===== src/rtl/surf_dna_sequencer_if.sv =====
// +----------------------------------------------------------------------------+
// | surf_dna_sequencer_if : request/status bundle between the DNA sequencer   |
// | and the ID/control register block.                 Rev 1.0 - initial      |
// +----------------------------------------------------------------------------+
`default_nettype none

interface surf_dna_sequencer_if;
  logic        start_i;
  logic        busy_o;
  logic        valid_o;
  logic [95:0] dna_o;
  logic        mismatch_o;

  modport slave (
    input  start_i,
    output busy_o,
    output valid_o,
    output dna_o,
    output mismatch_o
  );

  modport master (
    output start_i,
    input  busy_o,
    input  valid_o,
    input  dna_o,
    input  mismatch_o
  );
endinterface

`default_nettype wire


===== src/rtl/surf_dna_sequencer.sv =====
// +----------------------------------------------------------------------------+
// | surf_dna_sequencer : drives DNA_PORTE2 (one READ, 96 SHIFTs) and captures |
// | the 96-bit device DNA. SURF_DNA_VERIFY_EN adds a second compare pass.     |
// | Rev 1.0 - initial                                                          |
// +----------------------------------------------------------------------------+
`default_nettype none

module surf_dna_sequencer #(
  parameter int CLK_DIV    = 4,
  parameter bit AUTO_START = 1'b1
) (
  input  wire logic             wb_clk_i,
  input  wire logic             wb_rst_i,
  surf_dna_sequencer_if.slave   bus,
  output logic                  dna_read_o,
  output logic                  dna_shift_o,
  input  wire logic             dna_dout_i
);

  typedef enum logic [2:0] {
    S_IDLE  = 3'd0,
    S_READ  = 3'd1,
    S_WAIT  = 3'd2,
    S_SHIFT = 3'd3,
    S_DONE  = 3'd4
  } state_t;

  localparam logic [7:0] c_div_last = 8'(CLK_DIV - 1);
  localparam logic [6:0] c_last_bit = 7'd95;

  state_t      r_state;
  logic [7:0]  r_div;
  logic [6:0]  r_bitcnt;
  logic        r_auto;
  logic        r_busy;
  logic        r_valid;
  logic [95:0] r_dna;

  logic w_div_hit;
  logic w_last;

  // The divider counts edges since the last strobe (or the READ cycle).
  assign w_div_hit = (r_div == c_div_last);
  assign w_last    = (r_state == S_SHIFT) && (r_bitcnt == c_last_bit);

`ifdef SURF_DNA_VERIFY_EN
  logic r_pass;
  logic r_miss;
  logic r_mismatch;

  always_ff @(posedge wb_clk_i or posedge wb_rst_i) begin
    if (wb_rst_i) begin
      r_state     <= S_IDLE;
      r_div       <= 8'd0;
      r_bitcnt    <= 7'd0;
      r_auto      <= AUTO_START;
      r_busy      <= 1'b0;
      r_valid     <= 1'b0;
      r_dna       <= 96'h0;
      dna_read_o  <= 1'b0;
      dna_shift_o <= 1'b0;
      r_pass      <= 1'b0;
      r_miss      <= 1'b0;
      r_mismatch  <= 1'b0;
    end else begin
      case (r_state)
        S_IDLE: begin
          if (bus.start_i || r_auto) begin
            r_state    <= S_READ;
            r_auto     <= 1'b0;
            r_busy     <= 1'b1;
            r_valid    <= 1'b0;
            dna_read_o <= 1'b1;
            r_bitcnt   <= 7'd0;
            r_div      <= 8'd0;
            r_pass     <= 1'b0;
            r_miss     <= 1'b0;
            r_mismatch <= 1'b0;
          end
        end
        S_READ, S_WAIT, S_SHIFT: begin
          dna_read_o <= 1'b0;
          if (r_state == S_SHIFT) begin
            // Second pass only compares; the first-pass capture is kept.
            if (r_pass)
              r_miss <= r_miss | (dna_dout_i != r_dna[r_bitcnt]);
            else
              r_dna[r_bitcnt] <= dna_dout_i;
            r_bitcnt <= r_bitcnt + 7'd1;
          end
          if (w_last) begin
            dna_shift_o <= 1'b0;
            r_div       <= 8'd0;
            if (!r_pass) begin
              r_pass     <= 1'b1;
              r_state    <= S_READ;
              dna_read_o <= 1'b1;
              r_bitcnt   <= 7'd0;
            end else begin
              r_state    <= S_DONE;
              r_busy     <= 1'b0;
              r_valid    <= 1'b1;
              r_mismatch <= r_miss | (dna_dout_i != r_dna[r_bitcnt]);
            end
          end else if (w_div_hit) begin
            dna_shift_o <= 1'b1;
            r_div       <= 8'd0;
            r_state     <= S_SHIFT;
          end else begin
            dna_shift_o <= 1'b0;
            r_div       <= r_div + 8'd1;
            r_state     <= S_WAIT;
          end
        end
        S_DONE:  r_state <= S_IDLE;
        default: r_state <= S_IDLE;
      endcase
    end
  end

  assign bus.mismatch_o = r_mismatch;
`else
  always_ff @(posedge wb_clk_i or posedge wb_rst_i) begin
    if (wb_rst_i) begin
      r_state     <= S_IDLE;
      r_div       <= 8'd0;
      r_bitcnt    <= 7'd0;
      r_auto      <= AUTO_START;
      r_busy      <= 1'b0;
      r_valid     <= 1'b0;
      r_dna       <= 96'h0;
      dna_read_o  <= 1'b0;
      dna_shift_o <= 1'b0;
    end else begin
      case (r_state)
        S_IDLE: begin
          if (bus.start_i || r_auto) begin
            r_state    <= S_READ;
            r_auto     <= 1'b0;
            r_busy     <= 1'b1;
            r_valid    <= 1'b0;
            dna_read_o <= 1'b1;
            r_bitcnt   <= 7'd0;
            r_div      <= 8'd0;
          end
        end
        S_READ, S_WAIT, S_SHIFT: begin
          dna_read_o <= 1'b0;
          // DOUT still presents the current bit on the edge that ends a strobe.
          if (r_state == S_SHIFT) begin
            r_dna[r_bitcnt] <= dna_dout_i;
            r_bitcnt        <= r_bitcnt + 7'd1;
          end
          if (w_last) begin
            dna_shift_o <= 1'b0;
            r_div       <= 8'd0;
            r_state     <= S_DONE;
            r_busy      <= 1'b0;
            r_valid     <= 1'b1;
          end else if (w_div_hit) begin
            dna_shift_o <= 1'b1;
            r_div       <= 8'd0;
            r_state     <= S_SHIFT;
          end else begin
            dna_shift_o <= 1'b0;
            r_div       <= r_div + 8'd1;
            r_state     <= S_WAIT;
          end
        end
        S_DONE:  r_state <= S_IDLE;
        default: r_state <= S_IDLE;
      endcase
    end
  end

  assign bus.mismatch_o = 1'b0;
`endif

  assign bus.busy_o  = r_busy;
  assign bus.valid_o = r_valid;
  assign bus.dna_o   = r_dna;

endmodule

`default_nettype wire


===== src/flat_wrapper.sv =====
// flat-port wrapper written by rule: the top's interface ports become plain ports
module surf_dna_sequencer_flat 
#(
  parameter int CLK_DIV    = 4,
  parameter bit AUTO_START = 1'b1
)
  (wb_clk_i, wb_rst_i, dna_read_o, dna_shift_o, dna_dout_i, bus_start_i, bus_busy_o, bus_valid_o, bus_dna_o, bus_mismatch_o);
  surf_dna_sequencer_if bus_i ();
  input  wire logic wb_clk_i;
  input  wire logic wb_rst_i;
  output logic dna_read_o;
  output logic dna_shift_o;
  input  wire logic dna_dout_i;
  input wire logic [$bits(bus_i.start_i)-1:0] bus_start_i;
  output wire logic [$bits(bus_i.busy_o)-1:0] bus_busy_o;
  output wire logic [$bits(bus_i.valid_o)-1:0] bus_valid_o;
  output wire logic [$bits(bus_i.dna_o)-1:0] bus_dna_o;
  output wire logic [$bits(bus_i.mismatch_o)-1:0] bus_mismatch_o;
  assign bus_i.start_i = bus_start_i;
  assign bus_busy_o = bus_i.busy_o;
  assign bus_valid_o = bus_i.valid_o;
  assign bus_dna_o = bus_i.dna_o;
  assign bus_mismatch_o = bus_i.mismatch_o;
  surf_dna_sequencer #(.CLK_DIV(CLK_DIV), .AUTO_START(AUTO_START)) u_core (.wb_clk_i(wb_clk_i), .wb_rst_i(wb_rst_i), .bus(bus_i), .dna_read_o(dna_read_o), .dna_shift_o(dna_shift_o), .dna_dout_i(dna_dout_i));
endmodule

===== config.mk =====
export PLATFORM = ihp-sg13g2
export DESIGN_NAME = surf_dna_sequencer_flat
export DESIGN_NICKNAME = d
export VERILOG_FILES = /design/src/rtl/surf_dna_sequencer_if.sv /design/src/rtl/surf_dna_sequencer.sv /design/src/flat_wrapper.sv
export SDC_FILE = /design/constraint.sdc
export NUM_CORES = 1
export LEC_CHECK = 0
export ABC_AREA = 0
export BUFFER_PORTS_ARGS = -buffer_cell sg13g2_buf_4
export CAP_MARGIN = 20
export CORE_MARGIN = 17
export CORE_UTILIZATION = 50
export DETAILED_ROUTE_END_ITERATION = 10
export GPL_ROUTABILITY_DRIVEN = 0
export PLACE_DENSITY = 0.77
export SYNTH_ARGS = -nofsm -noshare
export SYNTH_HDL_FRONTEND = slang
export SYNTH_SLANG_ARGS = --single-unit

===== constraint.sdc =====
create_clock -name wb_clk_i -period 2.3 [get_ports wb_clk_i]
set_input_delay 0.115 -clock wb_clk_i [delete_from_list [all_inputs] [get_ports wb_clk_i]]
set_output_delay 0.115 -clock wb_clk_i [all_outputs]
set_load 0.01 [all_outputs]

# Word level (Yosys, flattened, before mapping)
# Index checks and enable logic that the tools add are counted.
# word_totals
word_cells	55
ff_bits	119
out_inout_bits	101
rom_bits	0
mem_bits_rw	0
latch_bits	0
mem_count	0
input_bits	4
# classes
reduce_logical	11
n_shift	0
addsub	2
n_bitwise	0
n_mul	0
n_eq_ne	8
muxes	23
order_cmp	2
n_div	0
# ops
op	count
$bwmux W96	1
$mux W8	3
$pmux W8 S2	1
$mux W7	2
$pmux W7 S2	1
$add A8 B1 Y8 const B	1
$eq A8 B2 Y1 const B	1
$lt A7 B8 Y1 const B	1
$mux W1	8
$add A7 B1 Y7 const B	1
$demux W1 S7	1
$eq A7 B7 Y1 const B	1
$ge A7 B1 Y1 const B	1
$eq A3 B2 Y1 const B	2
$mux W3	2
$ne A2 B1 Y1 const B	3
$pmux W1 S2	3
$pmux W3 S2	1
$reduce_and A2 Y1	3
$reduce_and A3 Y1	2
$eq A3 B1 Y1 const B	1
$logic_not A3 Y1	1
$reduce_or A3 Y1	1
$logic_and A1 B1 Y1	2
2 further kinds	2

# Longest topological paths before layout
# Gate-level depths: netlist of run 1.
# depth
word_depth	5
depth_mapped	8
mapped_depth_nobuf	4

# Worst setup path before layout of run 1
# No wires, ideal clock.
# synth_path
kind	reg-to-reg
start	register u_core.r_state[2]
end	register u_core.r_dna[72], in the netlist u_core.bus.dna_o[72]
path_stages_with_launch	8
setup_ps	122
required_time_ps	2178
setup_slack_ps	1148
t_arrival_ps	1029
path_buffers	3
synth_period_minus_slack_ps	1152
cell_sequence	dfrbpq_1 buf_8 nand3b_1 buf_4 buf_8 or3_1 nor3_1 mux2_1
# synth_between
elab_chain_cells	3
word_cells_on_any_way	5
cone_classes	eq/ne: 3; reduce/logical: 2
# synth_lines
element	line	rtl
start: declaration	surf_dna_sequencer.sv:31	state_t r_state;
start signal: assignment	surf_dna_sequencer.sv:125	r_state <= S_IDLE;
start signal: assignment	surf_dna_sequencer.sv:138	r_state <= S_READ;
start signal: assignment	surf_dna_sequencer.sv:157	r_state <= S_DONE;
$eq A3 B1 Y1, or another cell as far along	surf_dna_sequencer.sv:135	case (r_state)
$reduce_or A3 Y1	surf_dna_sequencer.sv:135	
$reduce_and A2 Y1 (no source line) (*)	--	
end signal: indexed assignment	surf_dna_sequencer.sv:151	r_dna[r_bitcnt] <= dna_dout_i;
end: declaration	surf_dna_sequencer.sv:37	logic [95:0] r_dna;
# Every way passes the cells marked *; elsewhere a longest branch is shown, timed or not.
# A chain may end at the register's enable or synchronous reset.

# Worst setup path in the final report of run 1
# layout_path
start	register u_core.r_state[2]
end	register u_core.r_dna[92], in the netlist u_core.bus.dna_o[92]
# The elaborated chain is that of the path after synthesis.

==> results of run 1 <==
-- routing by layer --
layer   GRT usage (%)  routed length, µm
Metal2           23.1              10700
Metal3           14.1               8950
Metal4         0.0588                462
Metal5              0                  0
-- layout make-up --
class,count,share of cell area [%]
repair buffers,151,14.3
flip-flops and latches,119,44.9
inverters,8,0.349
tie cells,1,0.0558
clock inverters,9,0.377
clock buffers,49,11.6
multi-input cells,319,28.5
-- state kept, by name, summed over array words and instances (netlist names) --
name and flops:
u_core.r_state 3, u_core.r_auto 1, u_core.bus.dna_o 96, u_core.bus.busy_o 1, u_core.r_bitcnt 7, u_core.dna_read_o 1
u_core.r_div 8, u_core.bus.valid_o 1, u_core.dna_shift_o 1
-- logic make-up (layout without fill, tap and decap cells) --
| logic type | after synthesis | count (layout) | share of synthesized area (%) |
|---|---|---|---|
| AO/OA/AOI/OAI | 15 | 15 | 1.51 |
| XOR/XNOR | 2 | 2 | 0.292 |
| buffers and inverters | 47 | 217 | 4.01 |
| flip-flops | 119 | 119 | 58.6 |
| multiplexers | 97 | 97 | 17.7 |
| other | 1 | 1 | 0.0730 |
| AND/OR/NAND/NOR | 205 | 205 | 17.8 |
-- worst min path at each step --
stage / start / end / cells after the start
after floorplan: u_core.r_div[7] / u_core.r_div[7] / 2
after global placement: u_core.r_auto / u_core.r_auto / 1
after detailed placement: u_core.r_auto / u_core.r_auto / 1
after CTS: wb_rst_i / u_core.bus.dna_o[79] / 2
after global routing: wb_rst_i / u_core.bus.dna_o[79] / 2
final: wb_rst_i / u_core.bus.dna_o[79] / 2
-- worst max-delay path: stages (launching register included) --
cell and delay [ns]:
dfrbpq_1 0.22, nand3b_1 0.31, buf_1 0.21, or3_1 0.28, nor3_1 0.22, mux2_1 0.21
-- cells in the final DEF (no fill, tap or decap) --
cell	count
nor3_2	3
mux2_1	97
or3_1	3
xor2_1	1
nand2b_1	16
and4_1	1
or4_1	6
o21ai_1	8
nor2_1	66
nor4_1	3
nor3_1	10
and2_1	4
nand4_1	6
xnor2_1	1
nor4_2	1
dfrbpq_1	119
buf_16	16
a21oi_1	2
buf_4	103
nand3_1	11
tielo	1
inv_2	1
buf_1	46
buf_8	33
dlygate4sd3_1	1
nor2b_1	12
or2_1	8
a22oi_1	2
nand3b_1	5
nand2_1	50
buf_2	1
inv_1	16
a21o_1	3
-- power groups by stage --
stage                     Combinational [mW]  Sequential, mW  Clock [mW]
final                                  0.124            2.81        2.89
after global routing                   0.135            2.82        3.01
after CTS                              0.126            2.81        2.90
after detailed placement               0.123            2.83           0
after global placement                 0.120            2.83           0
after floorplan                       0.0490            2.84           0
==> reports/qor.csv, run 1 <==
stage;metric;value;unit
run_status;status;finished with violations;
run_status;violations;fanout limit;
global_route;grt_pass1_vias;4314;
placed_design;postPlaceCellArea;11400;µm²
timing;setup_viol;0;
drt;dr.pass1.iters;4;
drt;wire_per_inst;30.7;µm
synth;synth_area_per_cell;20.5;µm²
worst_setup_path;reg2reg_to;u_core.bus.dna_o[92];
floorplan;rows;36;
cts;cts_buffers;49;
cts;cts_tree;built;
worst_setup_path;cp.required;2.54;ns
timing;max-slew-margin-rel;83.2;%
worst_setup_path;worstSetupStartpointType;flop;
pwr;p_clk_share;49.6;%
cells_and_area;final_cells;656;
drt;vias;4063;
floorplan;start_util;52.0;%
cts;cts_setup_buffers;0;
timing;fin_tns_setup;0;ns
pwr;p_switching;0.899;mW
worst_setup_path;end_kind;flop;
timing;tightest_slew;0.420;ns
synth;yosysTopAreaCellShare;58.6;%
cts;clk_pin_slew;0.02;ns
pwr;power_density;448;nW/µm²
pwr;seqPwrFrac;48.3;%
worst_setup_path;reg2reg_depth;5;
pwr;p_comb_share;2.1;%
worst_setup_path;critPathCapture;u_core.bus.dna_o[92];
synth;synth_seq_cells;119;
placed_design;dp_slack;0.815;ns
cells_and_area;areaGrowthSynthToFinish;30.7;%
floorplan;die_x;175;µm
synth;yosysWarningCount;1;
global_route;grt-ovfl-total;0;
cells_and_area;final_core_util;67.9;%
timing;rsz0062_at_grt;no;
drt;drt_iter0_drc;162;
synth;synth_cell_types;30;
timing;hold_viol;0;
timing;setup_slack;0.738;ns
worst_setup_path;critPathArrivalTime;1.80;ns
cts;post_cts_resized;0;
cts;cts-hold-fix-buffers;1;
worst_setup_path;cp-startpoint;u_core.r_state[2];
global_route;grt_pass1_wl;31500;µm
global_route;antenna_found_initial;0;
drt;vias_per_cell;6.19;
cts;clockBufferDepth;3;
floorplan;core_area;19100;µm²
timing;fin_skew;0.00978;ns
worst_setup_path;critPathMaxFanout;8;
floorplan;nWellTaps;0;
timing;finalCriticalPeriod;1.56;ns
cells_and_area;fin_area;13000;µm²
floorplan;io-pin-count;105;
cts;cts.sinks;119;
cells_and_area;fillerInstances;827;
synth;yosysSeqAreaShare;58.6;%
synth;syn_area;9940;µm²
synth;synthTopCellsByArea;dfrbpq_1, mux2_1, nor2_1;
drt;postRouteAntennaNets;0;
timing;max_freq;0.640;GHz
flow_run;cap_violations;0;
timing;post-route-period-util;67.9;%
cells_and_area;final_nets;653;
synth;synth_nets;490;
synth;syn-instance-count;486;
worst_setup_path;path_class;reg -> reg;
cts;htreeDepth;5;
drt;routed_wl;20200;µm
placed_design;placed_cells;597;
pwr;leakagePower;504;nW
floorplan;dieArea;30600;µm²
placed_design;place_hpwl;14300;µm
timing;maxSlewViolCount;0;
hold_path;hold_class;in -> async;
synth;synth_ff_type;dfrbpq_1;
cells_and_area;drive_gt1_share;24.1;%
synth;synth.most_common_cell;dfrbpq_1;
pwr;power.internal;4.93;mW
pwr;p_total;5.82;mW
global_route;grt.total_usage;9.05;%
cts;clkLatencyLatePin;0.37;ns
floorplan;die_h;175;µm
cts;clock-root-buffer;buf_8;
pwr;peakVddDrop;7.65;mV
cells_and_area;multi_input_area;3710;µm²
worst_setup_path;worstReg2RegStart;u_core.r_state[2];
cells_and_area;diodes;0;
timing;fin_hold_ws;0.0160;ns
placed_design;port_buffers;103;
timing;drv_fanout;1;
pwr;sw_frac_of_total;15.4;%
synth;synth_top_area_cell;dfrbpq_1;
worst_setup_path;r2r_slack;0.74;ns
drt;route.detailed.drc;0;
global_route;grt_max_degree;17;
cells_and_area;seq_area;5830;µm²
synth;synth.top_cells.by_count;dfrbpq_1, mux2_1, nor2_1, nand2_1, buf_1;
Power figures use the tool's default switching activity.
==> run 2, diff against run 1 <==
- ABC_AREA: 0 -> 1
- PLACE_DENSITY: 0.77 -> 0.75
- clock period: 2.3 -> 1.5 ns (I/O delays scaled with it)
==> run 2 against run 1 <==
The run still ends with fanout limit unresolved. Maximum frequency rose by 19%. Register-to-register slack lost 0.55 ns. Clock power decreased by 11%. Clock skew hardly changed. Power is 12% higher. Cell count rose by 16%. Sequential power increased by 37%. Routed wire length grew 1.3%. Non-clock buffer count is 6 higher. Final area fell by 6.6%. Global-route usage increased by 0.41 points. Count of clock-buffer cells in the layout is the same. Critical endpoint is now u_core.r_div[6]. Highest routed layer is now Metal5.
==> reports/qor.csv, run 2 <==
stage;metric;value;unit
drt;wire_per_inst;26.8;µm
drt;postRouteAntennaNets;0;
global_route;grt-ovfl-total;0;
synth;yosysWarningCount;1;
synth;synth_compound_area_share;11.0;%
drt;vias_per_cell;6.00;
synth;syn-instance-count;567;
cts;htreeDepth;5;
synth;yosys.area_share.simple;23.9;%
timing;fin_tns_setup;0;ns
cts;clk_pin_slew;0.04;ns
timing;fin_skew;0.00993;ns
pwr;leakagePower;478;nW
synth;synth.most_common_cell;nand2_1;
placed_design;place_hpwl;15100;µm
cells_and_area;final_cell_mix;nand2_1, buf_4, dfrbpq_1, o21ai_1, buf_1;
drt;vias;4577;
timing;fin_hold_ws;0.0670;ns
cts;clock-root-buffer;buf_4;
floorplan;io-pin-count;105;
cts;cts_tree;built;
cells_and_area;final_common_cell;nand2_1;
worst_setup_path;critPathMaxStageDelay;0.25;ns
cts;clockBufferDepth;3;
synth;muxShareOfSynthArea;0;%
global_route;grt_max_degree;17;
cells_and_area;drive_gt1_share;24.6;%
worst_setup_path;critPathArrivalTime;1.61;ns
floorplan;die_h;172;µm
cells_and_area;final_nets;760;
timing;drv_fanout;1;
floorplan;start_util;52.4;%
run_status;status;finished with violations;
global_route;grt_pass1_vias;4722;
cells_and_area;largest_register_ffs;96;
timing;max_freq;0.765;GHz
synth;synthTopCellsByArea;dfrbpq_1, nand2_1, o21ai_1;
run_status;violations;fanout limit;
worst_setup_path;critPathMaxFanout;7;
cells_and_area;diodes;0;
worst_setup_path;cp_top_family;simple AND/OR/NAND/NOR gates;
global_route;grt.total_usage;9.46;%
cells_and_area;areaGrowthSynthToFinish;27.6;%
timing;post-route-period-util;87.2;%
synth;yosysSeqAreaShare;61.3;%
drt;drt_iter0_drc;236;
synth;synth_nets;571;
worst_setup_path;crit_top_cell;buf_1;
timing;tightest_slew;0.382;ns
synth;synth_top_area_cell;dfrbpq_1;
timing;hold_viol;0;
pwr;power_density;539;nW/µm²
cts;cts.sinks;119;
drt;dr.pass1.iters;4;
timing;maxSlewViolCount;0;
worst_setup_path;path_class;reg -> reg;
worst_setup_path;worstSetupStartpointType;flop;
synth;synth_comb_area_leader;simple AND/OR/NAND/NOR gates;
synth;synth_seq_cells;119;
worst_setup_path;end_kind;flop;
pwr;peakVddDrop;11.2;mV
hold_path;hold_class;in -> reg;
synth;synth_xor_area_share;0;%
synth;synth.top_cells.by_count;nand2_1, dfrbpq_1, o21ai_1, inv_1;
placed_design;port_buffers;103;
synth;synth_area_per_cell;16.8;µm²
timing;max-slew-margin-rel;84.8;%
drt;routed_wl;20400;µm
cells_and_area;fillerInstances;835;
timing;rsz0062_at_grt;no;
global_route;antenna_found_initial;0;
synth;syn_area;9510;µm²
synth;synth_cell_types;26;
floorplan;nWellTaps;0;
worst_setup_path;path_cells;inv_8 -> nor3_2 -> buf_1 -> nand2_2 -> nor2_2 -> nor2b_1 -> buf_1 -> a21oi_1 -> nor2_1;
floorplan;rows;35;
worst_setup_path;path_buf_inv;3;
floorplan;core_area;18200;µm²
synth;yosysTopAreaCellShare;61.3;%
cts;cts_buffers;49;
timing;setup_viol;0;
worst_setup_path;cp.required;1.80;ns
worst_setup_path;cp_slowest_cell;dfrbpq_1;
synth;synth_ff_type;dfrbpq_1;
floorplan;dieArea;29600;µm²
drt;route.detailed.drc;0;
flow_run;cap_violations;0;
timing;finalCriticalPeriod;1.31;ns
global_route;grt_pass1_wl;32100;µm
floorplan;die_x;172;µm
cts;clkLatencyLatePin;0.42;ns
## run 2: changes by cell type after synthesis, moves of 8 or more
cell / previous run / this run
nor2_2: 0 / 16
or2_1: 8 / 0
inv_1: 8 / 24
o21ai_1: 8 / 104
nor2b_1: 12 / 4
mux2_1: 97 / 0
buf_1: 24 / 11
buf_2: 10 / 2
nand2_1: 50 / 206
nor2_1: 66 / 16
a21oi_1: 2 / 10
## run 2: worst min-delay path: cells and delay by family
family,cells,cell delay [ns]
compound gates,1,0.07
buf+inv,1,0.06
simple gates,2,0.24
## run 2: where the power goes
part           total, mW  switching, mW  internal (mW)
sequential          3.86              0           3.86
combinational     0.0952         0.0740         0.0212
clock               2.58          0.979           1.60
total               6.54           1.05           5.48
## run 2: area by class of cell
type / count / area [µm²] / share of cell area, %
sequential: 119 / 5830 / 48.0
multi-input combinational: 400 / 3310 / 27.3
timing repair buffer: 157 / 1910 / 15.7
clock buffer: 49 / 856 / 7.06
inverter: 28 / 176 / 1.45
clock inverter: 9 / 49.0 / 0.404
tie: 1 / 7.26 / 0.0598
## run 2: per-layer routing
layer   part of all wire, %  GRT usage, %  up-vias  wire length (µm)
Metal1                    -             -     2333                 -
Metal2                   53          23.9     2143             10800
Metal3                   44          14.9       95              8880
Metal4                  3.2         0.139        6               657
Metal5                 0.18             0        -                36
## run 2: worst paths after layout
path / start / end / slack (ns) / cells after the start
setup / recovery: u_core.r_state[1] / u_core.r_div[6] / 0.19 / 9
min in group asynchronous: wb_rst_i / u_core.bus.dna_o[57] / 0.31 / 3
hold reg to reg: u_core.bus.dna_o[6] / u_core.bus.dna_o[6] / 0.29 / 2
setup reg to reg: u_core.r_state[1] / u_core.r_div[6] / 0.19 / 9
max in group asynchronous: wb_rst_i / u_core.bus.dna_o[0] / 0.65 / 5
hold / removal: bus_start_i / u_core.bus.busy_o / 0.07 / 4
## run 2: stage by stage
stage          setup slack [ns]  total power [mW]  utilization [%]  area (µm²)  instances
5_1_grt                  0.0679              6.73             66.8       12100        763
3_3_place_gp              0.301              3.99             61.7       11200        704
2_1_floorplan             0.174              3.96                -        9510        567
3_5_place_dp              0.211              3.99             61.7       11200        704
4_1_cts                   0.190              6.54             66.8       12100        763
6_report                  0.192              6.54             66.8       12100        763
## run 2: cells by family (layout without fill, tap and decap cells)
logic type / Yosys count / count (layout)
AO/OA/AOI/OAI: 115 / 115
AND/OR/NAND/NOR: 285 / 285
buffers and inverters: 47 / 243
flip-flops: 119 / 119
other: 1 / 1
## run 2: repair_timing
| action | CTS | global route |
|---|---|---|
| setup buffers | 0 | 0 |
| endpoints found under the hold margin | 2 | 0 |
| hold buffers | 1 | 0 |
| resized for setup | 0 | 0 |
==> run 3, diff against run 2 <==
- SETUP_SLACK_MARGIN: unset -> 0.4
==> run 3 against run 2 <==
The flow still finishes with violations (fanout limit). Routed wire length grew 4.0%. Final area is 5.9% higher. Register-to-register slack gained 0.18 ns. Critical path depth did not move. Count of clock-buffer cells in the layout unchanged. Sequential power barely moved. Critical endpoint is now u_core.bus.valid_o. Largest cell class unchanged. Highest routed layer is now Metal4.
==> reports/qor.csv, run 3 (synthesis gave the netlist of run 2 again) <==
stage;metric;value;unit
run_status;status;finished with violations;
run_status;violations;fanout limit;
placed_design;dp_slack;0.207;ns
drt;vias;4784;
drt;vias_per_cell;5.94;
drt;drt_iter0_drc;290;
worst_setup_path;critPathCapture;u_core.bus.valid_o;
worst_setup_path;cp-startpoint;u_core.r_bitcnt[3];
cells_and_area;final_nets;803;
cts;clk_pin_slew;0.04;ns
timing;finalCriticalPeriod;1.13;ns
timing;max_freq;0.886;GHz
floorplan;dieArea;29600;µm²
timing;setup_viol;0;
worst_setup_path;reg2reg_to;u_core.bus.valid_o;
drt;routed_wl;21200;µm
timing;fin_hold_ws;0.0690;ns
timing;tightest_slew;0.319;ns
cells_and_area;final_cell_mix;nand2_1, buf_4, dfrbpq_1, o21ai_1, buf_1;
global_route;antenna_found_initial;0;
floorplan;core_area;18200;µm²
worst_setup_path;reg2reg_depth;9;
cells_and_area;final_cells;806;
floorplan;rows;35;
timing;post-route-period-util;75.2;%
global_route;grt_max_degree;17;
cts;clkLatencyLatePin;0.42;ns
worst_setup_path;end_kind;flop;
drt;postRouteAntennaNets;0;
worst_setup_path;worstSetupStartpointType;flop;
floorplan;io-pin-count;105;
cells_and_area;final_common_cell;nand2_1;
global_route;grt_pass1_vias;4781;
cts;cts.sinks;119;
pwr;peakVddDrop;25.6;mV
placed_design;postPlaceCellArea;11200;µm²
timing;fin_skew;0.0128;ns
global_route;grt.total_usage;9.43;%
timing;rsz0062_at_grt;yes;
worst_setup_path;worstReg2RegStart;u_core.r_bitcnt[3];
worst_setup_path;critPathArrivalTime;1.43;ns
placed_design;port_buffers;103;
cts;htreeDepth;5;
cells_and_area;areaGrowthSynthToFinish;35.1;%
timing;fin_tns_setup;0;ns
floorplan;start_util;52.4;%
cells_and_area;diodes;0;
placed_design;placed_cells;706;
drt;wire_per_inst;26.3;µm
timing;drv_fanout;1;
drt;route.detailed.drc;0;
cells_and_area;drive_gt1_share;29.7;%
timing;max-slew-margin-rel;87.3;%
pwr;power_density;507;nW/µm²
placed_design;place_hpwl;14900;µm
timing;maxSlewViolCount;0;
floorplan;die_h;172;µm
cells_and_area;largest_register_ffs;96;
drt;dr.pass1.iters;4;
hold_path;hold_class;in -> reg;
worst_setup_path;path_class;reg -> reg;
worst_setup_path;critPathMaxFanout;6;
worst_setup_path;r2r_slack;0.37;ns
flow_run;cap_violations;0;
global_route;grt-ovfl-total;0;
floorplan;die_x;172;µm
timing;hold_viol;0;
timing;setup_slack;0.371;ns
pwr;leakagePower;447;nW
cells_and_area;fin_area;12900;µm²
cts;cts_tree;built;
cts;cts_buffers;49;
cts;clock-root-buffer;buf_4;
global_route;grt_pass1_wl;32000;µm
worst_setup_path;cp.required;1.80;ns
floorplan;nWellTaps;0;
cts;clockBufferDepth;3;
## run 3: cell types whose count changed in the layout (fill, tap and decap cells not counted), sizes merged
cell         change
dlygate4sd3      +1
buf             +42
## run 3: power by group
group          total [mW]  internal, mW  switching [mW]
sequential           3.87          3.87               0
clock                2.55          1.60           0.953
combinational      0.0984        0.0240          0.0743
total                6.51          5.49            1.03
## run 3: metal layers
metal   GRT usage (%)  up-vias  wire [µm]
Metal3           14.9      122       9260
Metal2           23.3     2243      11100
Metal1              -     2419          -
Metal4          0.523        0        851
Metal5              0        -          0
## run 3: worst max-delay path: stages, from the launching register on
cell and delay, ns:
dfrbpq_1 0.26, nand2_2 0.15, nor2_1 0.12, nand2_2 0.08, nor2_2 0.11, nor2b_2 0.07, buf_4 0.08, nor2_2 0.07
nor2_1 0.04, nor2b_1 0.05
## run 3: area by class of cell
type	count	area [µm²]
clock buffer	49	856
clock inverter	9	49.0
fill	802	5310
inverter	28	181
multi-input combinational	400	3400
sequential	119	5840
tie	1	7.26
timing repair buffer	200	2520
## run 3: worst min path at each step
| stage | end | start | cells past startpoint | slack (ns) |
|---|---|---|---|---|
| 2_1_floorplan | bus_busy_o | u_core.bus.busy_o | 0 | 0.25 |
| 3_3_place_gp | u_core.r_auto | u_core.r_auto | 1 | 0.28 |
| 3_5_place_dp | u_core.r_auto | u_core.r_auto | 1 | 0.28 |
| 4_1_cts | u_core.r_div[2] | bus_start_i | 7 | 0.11 |
| 5_1_grt | u_core.r_bitcnt[1] | bus_start_i | 5 | 0.07 |
| 6_report | u_core.r_bitcnt[1] | bus_start_i | 5 | 0.07 |
## run 3: stage by stage
stage	util (%)	power, mW
2_1_floorplan	-	3.95
3_3_place_gp	61.8	3.99
3_5_place_dp	61.8	3.99
4_1_cts	68.1	6.51
5_1_grt	70.8	6.71
6_report	70.8	6.51
## run 3: repair_timing
item	in CTS	in global routing
pin swaps	10	24
endpoints found under the hold margin	7	0
setup buffers	16	24
setup endpoints to repair	83	96
hold buffers	2	0
gates resized for setup	16	46
